--- src/rtl/clk_pkg.sv ---
// Shared constants, hour type and 24h->12h mapping for the clock hour counter.
package clk_pkg;

    localparam int HR_MAX_DEF = 23;
    localparam int NOON       = 12;
    localparam int HR_W       = 5;

    typedef logic [HR_W-1:0] hr_t;

    // 0 -> 12, 1..12 unchanged, 13..23 -> hr-12
    function automatic hr_t hr24_to_12(hr_t h);
        if (h == '0) begin
            return hr_t'(NOON);
        end
        if (h > hr_t'(NOON)) begin
            return h - hr_t'(NOON);
        end
        return h;
    endfunction

endpackage

--- src/rtl/hr_bin2bcd.sv ---
// Combinational 5-bit binary to two-digit BCD converter for the hour display.
module hr_bin2bcd
    import clk_pkg::*;
(
    input  hr_t        bin,
    output logic [7:0] bcd
);

    always_comb begin
        bcd = 8'h00;
        if (bin >= 5'd30) begin
            bcd = {4'd3, 4'(bin - 5'd30)};
        end else if (bin >= 5'd20) begin
            bcd = {4'd2, 4'(bin - 5'd20)};
        end else if (bin >= 5'd10) begin
            bcd = {4'd1, 4'(bin - 5'd10)};
        end else begin
            bcd = {4'd0, 4'(bin)};
        end
    end

endmodule

--- src/rtl/clk_count_hr_cfg.sv ---
// Run-time 12h/24h hour counter with load, up/down count and day-rollover ticks.
// Define CLK_HR_BCD_EN for BCD hr_out/load_val instead of plain binary.
module clk_count_hr_cfg
    import clk_pkg::*;
#(
    parameter int WIDTH  = 8,
    parameter int HR_MAX = HR_MAX_DEF
) (
    input  logic             CLK,
    input  logic             rst,
    input  logic             rst_counters,
    input  logic             mode_12,
    input  logic             count_up_hr,
    input  logic             count_dn_hr,
    input  logic             load_en,
    input  logic [WIDTH-1:0] load_val,
    output logic [WIDTH-1:0] hr_out,
    output logic             pm,
    output logic             day_up_tick,
    output logic             day_dn_tick,
    output logic             load_err
);

    hr_t  hr_q, hr_d;
    logic up_q, up_d;
    logic dn_q, dn_d;
    logic err_q, err_d;

    hr_t  load_hr;
    logic load_ok;
    hr_t  disp;

`ifdef CLK_HR_BCD_EN
    logic [3:0] tens;
    logic [3:0] units;
    logic [7:0] load_bin;
    logic [7:0] disp_bcd;

    assign tens     = load_val[7:4];
    assign units    = load_val[3:0];
    assign load_bin = {4'd0, tens} * 8'd10 + {4'd0, units};

    // Anything above the two digits must be zero to count as a legal hour
    assign load_ok  = (tens <= 4'd9) && (units <= 4'd9)
                   && ((load_val >> 8) == '0)
                   && (load_bin <= 8'(HR_MAX));
    assign load_hr  = load_bin[HR_W-1:0];

    hr_bin2bcd u_bcd (
        .bin (disp),
        .bcd (disp_bcd)
    );

    always_comb begin
        hr_out      = '0;
        hr_out[7:0] = disp_bcd;
    end
`else
    assign load_ok = (load_val <= WIDTH'(HR_MAX));
    assign load_hr = load_val[HR_W-1:0];
    assign hr_out  = WIDTH'(disp);
`endif

    assign disp = mode_12 ? hr24_to_12(hr_q) : hr_q;
    assign pm   = (hr_q >= hr_t'(NOON));

    always_comb begin
        hr_d  = hr_q;
        up_d  = 1'b0;
        dn_d  = 1'b0;
        err_d = 1'b0;
        if (rst || rst_counters) begin
            hr_d = '0;
        end else if (load_en) begin
            if (load_ok) begin
                hr_d = load_hr;
            end else begin
                err_d = 1'b1;
            end
        end else if (count_up_hr && count_dn_hr) begin
            hr_d = hr_q;
        end else if (count_up_hr) begin
            if (hr_q == hr_t'(HR_MAX)) begin
                hr_d = '0;
                up_d = 1'b1;
            end else begin
                hr_d = hr_q + 1'b1;
            end
        end else if (count_dn_hr) begin
            if (hr_q == '0) begin
                hr_d = hr_t'(HR_MAX);
                dn_d = 1'b1;
            end else begin
                hr_d = hr_q - 1'b1;
            end
        end
    end

    always_ff @(posedge CLK) begin
        if (rst) begin
            hr_q  <= '0;
            up_q  <= 1'b0;
            dn_q  <= 1'b0;
            err_q <= 1'b0;
        end else begin
            hr_q  <= hr_d;
            up_q  <= up_d;
            dn_q  <= dn_d;
            err_q <= err_d;
        end
    end

    assign day_up_tick = up_q;
    assign day_dn_tick = dn_q;
    assign load_err    = err_q;

endmodule

--- config.mk ---
export PLATFORM = asap7
export DESIGN_NAME = clk_count_hr_cfg
export DESIGN_NICKNAME = d
export VERILOG_FILES = /design/src/rtl/clk_pkg.sv /design/src/rtl/hr_bin2bcd.sv /design/src/rtl/clk_count_hr_cfg.sv
export SDC_FILE = /design/constraint.sdc
export NUM_CORES = 1
export LEC_CHECK = 0
export ABC_CLOCK_PERIOD_IN_PS = 520
export BUFFER_PORTS_ARGS = -buffer_cell BUFx2_ASAP7_75t_R
export CAP_MARGIN = 20
export CORE_MARGIN = 1
export CORE_UTILIZATION = 35
export CORNER = TC
export CTS_BUF_LIST = BUFx2_ASAP7_75t_R
export DETAILED_ROUTE_END_ITERATION = 8
export PLACE_DENSITY = 0.69
export SETUP_SLACK_MARGIN = 15.0
export SLEW_MARGIN = 25
export SYNTH_ARGS = -nofsm -noshare
export SYNTH_HDL_FRONTEND = slang
export SYNTH_HIERARCHICAL = 1
export SYNTH_MINIMUM_KEEP_SIZE = 0
export SYNTH_SLANG_ARGS = --single-unit
--- constraint.sdc ---
# times in ps, capacitances in fF
create_clock -name CLK -period 520 [get_ports CLK]
set_input_delay 52 -clock CLK [delete_from_list [all_inputs] [get_ports CLK]]
set_output_delay 52 -clock CLK [all_outputs]
set_load 1 [all_outputs]
==> flow_metrics.env, run 1 <==
export IMPL_synth_cell_area_um2=10.1
export IMPL_ys_ff_latch=8
export IMPL_async_reset_ff_share_pct=0
export IMPL_number_of_i_o_pins=27
export IMPL_die_height_um=7.38
export IMPL_post_route_cells_drive_above_1_share_pct=43.6
export IMPL_clk_root_buffer_cell="BUFx2"
export IMPL_synth_seq_area_share_pct=23.0
export IMPL_tightestPinTransition_ps=77.9
export IMPL_path_clk_slew_ps=17
export IMPL_effective_utilization_at_floorplan_pct=36.9
export IMPL_wl_m4_um=16
export IMPL_m2_length_um=67
export IMPL_fp_row_count=19
export IMPL_highest_ir_drop_seen_on_vdd_v=0.00131
export IMPL_rr_endpoint="hr_q[4]"
export IMPL_synth_commonest_cells="AND3x1, AND2x2, DFFHQNx1, INVx1"
export IMPL_timing_critical_path_arrival_ps=256
export IMPL_rrSetupSlack_ps=266
export IMPL_ys_dominant_reg_cell="DFFHQNx1"
export IMPL_min_period_over_period_pct=59.1
export IMPL_synth_distinct_cells=25
export IMPL_net_switching_power_uw=14.4
export IMPL_cts_htree_levels=1
export IMPL_startpoint_type="flop"
export IMPL_synth_top_cells_by_area="DFFHQNx1, AND3x1, AND2x2"
export IMPL_routed_wire_length_per_instance_um=1.35
export IMPL_critical_path_max_stage_delay_ps=80
export IMPL_viasPerCell=5.66
export IMPL_drtPass1Iterations=2
export IMPL_timing_critical_path_slowest_stage_cell="DFFHQNx1"
export IMPL_core_area_um2=27.4
export IMPL_grt_usage_pct=5.05
export IMPL_num_vias=837
export IMPL_worst_path_fanout_max=8
export IMPL_m3_length_um=101
export IMPL_finalCriticalPeriod_ps=308
export IMPL_max_slew_margin_pct=75.6
export IMPL_drt_first_iter_violations=9
export IMPL_final_setup_skew_ps=3.05
export IMPL_seq_power_share_pct=42.0
export IMPL_setup_viol_count_final=0
export IMPL_cts_sinks=8
export IMPL_timing_hold_worst_endpoint="day_up_tick"
export IMPL_outcome="finished, final reports clean"
export IMPL_netlist_instances=91
export IMPL_tns_ps=0
export IMPL_powerDensity_nw_per_um2=3900
export IMPL_timing_critical_path_cells="INVx1 > AND2x2 > AND3x1 > AO221x1 > BUFx2"
export IMPL_route_detailed_drc=0
export IMPL_slew_violations=0
export IMPL_finalWorstSetupSlack_ps=212
export IMPL_cts_hold_buffers=0
export IMPL_synthToLayoutAreaGrowth_pct=22.4
export IMPL_maxCapViolCount=0
export IMPL_number_of_global_route_vias_before_repair=837
export IMPL_layout_nets=127
export IMPL_routabilityCongestion=0.480
export IMPL_synth_area_per_cell_um2=0.111
export IMPL_clock_path_buffers=2
export IMPL_synth_yosys_warnings=32
export IMPL_min_from="count_dn_hr"
export IMPL_fmax_mhz=3250
export IMPL_power_share_clock_pct=25.2
export IMPL_grt_overflow=0
export IMPL_share_comb_of_total_power_pct=32.8
export IMPL_power_leakage_uw=0.00997
export IMPL_place_hpwl_um=168
export IMPL_die_x_um=7.38
export IMPL_design_die_area_um2=54.5
export IMPL_detail_route_wirelength_um=200
export IMPL_hold_class="input pin to flop"
export IMPL_global_route_wire_length_before_repair_um=340
export IMPL_timing_rr_start="hr_q[0]"
export IMPL_place_port_buffers=23
export IMPL_yosysTopAreaCell="DFFHQNx1"
export IMPL_grt_start_max_net_pins=11
export IMPL_switching_share_pct=29.8
export IMPL_cts_made_buffers=3
export IMPL_utilization_of_the_core_after_routing_pct=45.2
export IMPL_required_ps=468
export IMPL_worst_hold_path_num_cells=3
export IMPL_yosysMostFrequentCell="AND3x1"
export IMPL_timing_final_hold_violations=0
export IMPL_rsz0062_at_grt="false"
export IMPL_setup_worst_path_end_class="primary output"
export IMPL_reg2reg_depth=5
export IMPL_critical_path_start_end_classification="flop to primary output"
export IMPL_postcts_setup_bufs=0
export IMPL_worst_skew_pair_late_latency_ps=38
export IMPL_detailedPlace_worstSlack_ps=258
export IMPL_internal_power_uw=34.0
export IMPL_cts_repair_resize_count=0
export IMPL_antenna_cells_inserted=0
export IMPL_antenna_violating_nets_post_route=0
export IMPL_tritoncts="built"
export IMPL_synth_top_cell_area_share_pct=23.0
-- metrics by stage --
stage / hold slack [ps] / instances / area, um2 / total power (uW)
after floorplan: 58.4 / 93 / 10.2 / 33.6
after global placement: 81.6 / 145 / 12.2 / 36.7
after detailed placement: 81.4 / 145 / 12.2 / 36.9
after CTS: 39.8 / 148 / 12.4 / 48.6
after global routing: 40.0 / 148 / 12.4 / 50.0
final: 40.3 / 148 / 12.4 / 48.4
-- area by class of cell --
type,count,area (um2)
Clock buffer,3,0.219
Fill cell,172,15.0
Inverter,11,0.539
Multi-Input combinational cell,62,6.40
Sequential cell,8,2.33
Tap cell,38,1.11
Tie cell,3,0.131
Timing Repair Buffer,23,1.68
-- power by group through the flow --
stage	logic, uW	clock network (uW)	registers, uW
2_1_floorplan	13.5	0	20.1
3_3_place_gp	15.8	0	20.9
3_5_place_dp	15.9	0	20.9
4_1_cts	15.9	12.3	20.3
5_1_grt	16.7	13.0	20.4
6_report	15.9	12.2	20.3
-- placed cells by master, fill, tap and decap left out --
master and instances:
OAI21x1 2, AND2x2 8, NOR2x1 3, INVx3 1, AO221x1 4, INVx1 8
OA211x2 3, AO32x1 2, NAND2x1 4, INVx2 2, OA21x2 2, OR4x1 1
AOI21x1 1, XNOR2x2 4, OR3x1 4, AO22x1 2, BUFx2 26, TIELOx1 3
DFFHQNx1 8, AND3x1 9, AND4x1 6, AO21x1 5, OR2x2 2
-- layer usage --
metal  GRT usage [%]  part of all wire, %
M2              9.14                   34
M3              10.2                   51
M4              2.95                  8.0
M5              2.53                  7.0
M6                 0                    0
M7                 0                    0
-- kinds of logic (layout without fill, tap and decap cells) --
family	after synthesis	in the layout	synth area share (%)
flip-flops	8	8	23.0
buffers and inverters	20	37	13.4
other	1	3	0.432
AO/OA/AOI/OAI	21	21	23.9
XOR/XNOR	4	4	6.33
AND/OR/NAND/NOR	37	37	32.9
-- critical path, delay by kind of cell (launching register included) --
kind / cells / cell delay, ps
buffers and inverters: 2 / 55
AND/OR/NAND/NOR: 2 / 51
AO/OA/AOI/OAI: 1 / 30
flip-flops: 1 / 80
-- worst max-delay path by stage --
stage                           end    start  slack [ps]  depth (start not counted)
after floorplan             hr_q[3]  hr_q[2]         287                          5
after detailed placement  hr_out[3]  hr_q[4]         258                          5
after global routing      hr_out[3]  hr_q[4]         203                          5
final                     hr_out[3]  hr_q[4]         212                          5
after CTS                 hr_out[3]  hr_q[4]         212                          5
after global placement    hr_out[3]  hr_q[4]         257                          5
-- sequential cells by signal, summed over array words and instances (netlist names) --
signal       flops
load_err         1
day_dn_tick      1
day_up_tick      1
hr_q             5
Power figures use the tool's default switching activity.
==> inputs of run 2 (changes only) <==
Settings changed: ABC_AREA set to 1, ABC_CLOCK_PERIOD_IN_PS 520 to 252, PLACE_DENSITY 0.69 to 0.7.
Clock period 520 ps to 252 ps, I/O delays scaled along.
==> run 2 against run 1 <==
  * Synthesized area rose by 17%
  * Via count up 9.6%
  * Cell area increased by 23%
  * Power rose by 130%
  * Synthesized cell count up 21%
  * Clock-buffer cell count is the same
  * Largest power group is now combinational logic
==> flow_metrics.env, run 2 <==
export IMPL_tritoncts="built"
export IMPL_number_of_i_o_pins=27
export IMPL_cts_htree_levels=1
export IMPL_clk_root_buffer_cell="BUFx2"
export IMPL_most_frequent_standard_cell_in_the_layout_excluding_fill_and_tap_cells="BUFx2"
export IMPL_most_common_layout_cells="BUFx2, NAND2x1, NOR2x1"
export IMPL_viasPerCell=5.04
export IMPL_yosysTopAreaCell="DFFHQNx1"
export IMPL_synth_cell_area_um2=11.9
export IMPL_wl_m4_um=27
export IMPL_global_route_wire_length_before_repair_um=398
export IMPL_effective_utilization_at_floorplan_pct=36.3
export IMPL_min_period_over_period_pct=94.8
export IMPL_startpoint_type="flop"
export IMPL_number_of_global_route_vias_before_repair=960
export IMPL_synth_top_cells_by_area="DFFHQNx1, NAND2x1, NOR2x1"
export IMPL_place_inst=171
export IMPL_timing_final_hold_violations=0
export IMPL_grt_usage_pct=5.15
export IMPL_outcome="finished, final reports clean"
export IMPL_die_x_um=7.83
export IMPL_place_port_buffers=23
export IMPL_worst_skew_pair_late_latency_ps=38
export IMPL_netlist_instances=110
export IMPL_largest_register_ffs=5
export IMPL_tightestPinTransition_ps=103
export IMPL_synth_top_cell_area_share_pct=19.6
export IMPL_postPlaceCellArea_um2=14.3
export IMPL_timing_critical_path_arrival_ps=214
export IMPL_synth_yosys_warnings=32
export IMPL_route_detailed_drc=0
export IMPL_fp_row_count=21
export IMPL_antenna_cells_inserted=0
export IMPL_required_ps=227
export IMPL_place_hpwl_um=191
export IMPL_tns_ps=0
export IMPL_synth_commonest_cells="INVx1, NAND2x1, NOR2x1"
export IMPL_num_vias=917
export IMPL_layout_nets=157
export IMPL_maxCapViolCount=0
export IMPL_antenna_violating_nets_post_route=0
export IMPL_finalWorstSetupSlack_ps=13.2
export IMPL_fmax_mhz=4190
export IMPL_max_slew_margin_pct=67.9
export IMPL_final_setup_skew_ps=1.66
export IMPL_synth_seq_area_share_pct=19.6
export IMPL_finalCriticalPeriod_ps=239
export IMPL_grt_start_max_net_pins=11
export IMPL_routabilityCongestion=0.465
export IMPL_clock_path_buffers=2
export IMPL_grt_overflow=0
export IMPL_rsz0062_at_grt="true"
export IMPL_synth_distinct_cells=22
export IMPL_post_route_cells_drive_above_1_share_pct=39.3
export IMPL_setup_worst_path_end_class="primary output"
export IMPL_die_height_um=7.83
export IMPL_synth_area_per_cell_um2=0.108
export IMPL_hold_class="input pin to flop"
export IMPL_critical_path_start_end_classification="flop to primary output"
export IMPL_detail_route_wirelength_um=229
export IMPL_power_leakage_uw=0.0129
export IMPL_m2_length_um=82
export IMPL_ys_dominant_reg_cell="DFFHQNx1"
export IMPL_routed_wire_length_per_instance_um=1.26
export IMPL_synthToLayoutAreaGrowth_pct=28.2
export IMPL_worst_path_fanout_max=3
export IMPL_finalInstanceArea_um2=15.3
export IMPL_slew_violations=0
export IMPL_finalNonFillerCells=182
export IMPL_path_clk_slew_ps=16
export IMPL_detailedPlace_worstSlack_ps=33.6
export IMPL_drtPass1Iterations=2
export IMPL_m3_length_um=106
export IMPL_totalPowerFinal_uw=113
export IMPL_async_reset_ff_share_pct=0
export IMPL_ys_ff_latch=8
export IMPL_highest_ir_drop_seen_on_vdd_v=0.00396
export IMPL_drt_first_iter_violations=18
export IMPL_core_area_um2=32.8
export IMPL_powerDensity_nw_per_um2=7390
export IMPL_largest_register="hr_q"
export IMPL_cts_sinks=8
export IMPL_cts_made_buffers=3
export IMPL_design_die_area_um2=61.3
export IMPL_setup_viol_count_final=0
[run 2: changes by cell type after synthesis, moves of 6 or more]
cell     change
INVx1        +7
AOI21x1      +9
AND4x1       -6
NAND2x1     +11
AND3x1       -7
OAI21x1      +7
NOR2x1      +11
[run 2: power by group]
| part | switching (uW) | internal, uW | total [uW] |
|---|---|---|---|
| clock | 13.3 | 12.2 | 25.5 |
| combinational | 25.6 | 21.1 | 46.6 |
| sequential | 0.969 | 39.6 | 40.6 |
| total | 39.8 | 72.9 | 113 |
[run 2: kinds of logic after synthesis]
family | Yosys count | share of synthesized area (%)
AOI/OAI and AO/OA | 28 | 26.7
DFF | 8 | 19.6
xor gates and xnor gates | 1 | 1.35
other | 1 | 0.368
and+or+nand+nor | 44 | 35.8
buffers and inverters | 28 | 16.2
[run 2: per-layer routing]
metal	up-vias	part of all wire, %	GRT usage (%)
M5	0	5.2	2.59
M7	-	0	0
M1	400	-	-
M3	45	46	10.1
M4	12	12	2.36
M2	460	36	10.3
M6	0	0	0
[run 2: final timing paths]
kind	from	cells past startpoint	endpoint	slack [ps]
min reg2reg	hr_q[4]	2	day_up_tick	91
min	count_dn_hr	2	day_dn_tick	16
max reg2reg	hr_q[4]	8	hr_q[4]	51
max	hr_q[4]	6	hr_out[3]	13
[run 2: critical path: stages (launching register included)]
cell	delay, ps
DFFHQNx1	63
NAND2x1	23
INVx1	15
NAND2x1	19
AO21x1	23
AOI22x1	10
BUFx2	22
[run 2: layout make-up]
class                      instances  area, um2
multi-input combinational         73       7.60
timing repair buffer              35       2.76
sequential                         8       2.33
clock buffer                       3      0.219
tie                                3      0.131
tap                               42       1.22
inverter                          18      0.991
fill                             193       17.5
[run 2: per-stage QoR]
| stage | hold slack (ps) | util (%) |
|---|---|---|
| after floorplan | 33.2 | - |
| after global placement | 58.9 | 43.6 |
| after detailed placement | 58.7 | 43.6 |
| after CTS | 15.0 | 46.2 |
| after global routing | 14.5 | 46.6 |
| final | 15.9 | 46.6 |
[run 2: timing repair]
item	in CTS	in global routing
setup endpoints to repair	3	3
setup buffers	7	1
cloned	0	0
gates resized for setup	2	1
hold buffers	0	0
pin swaps	4	0
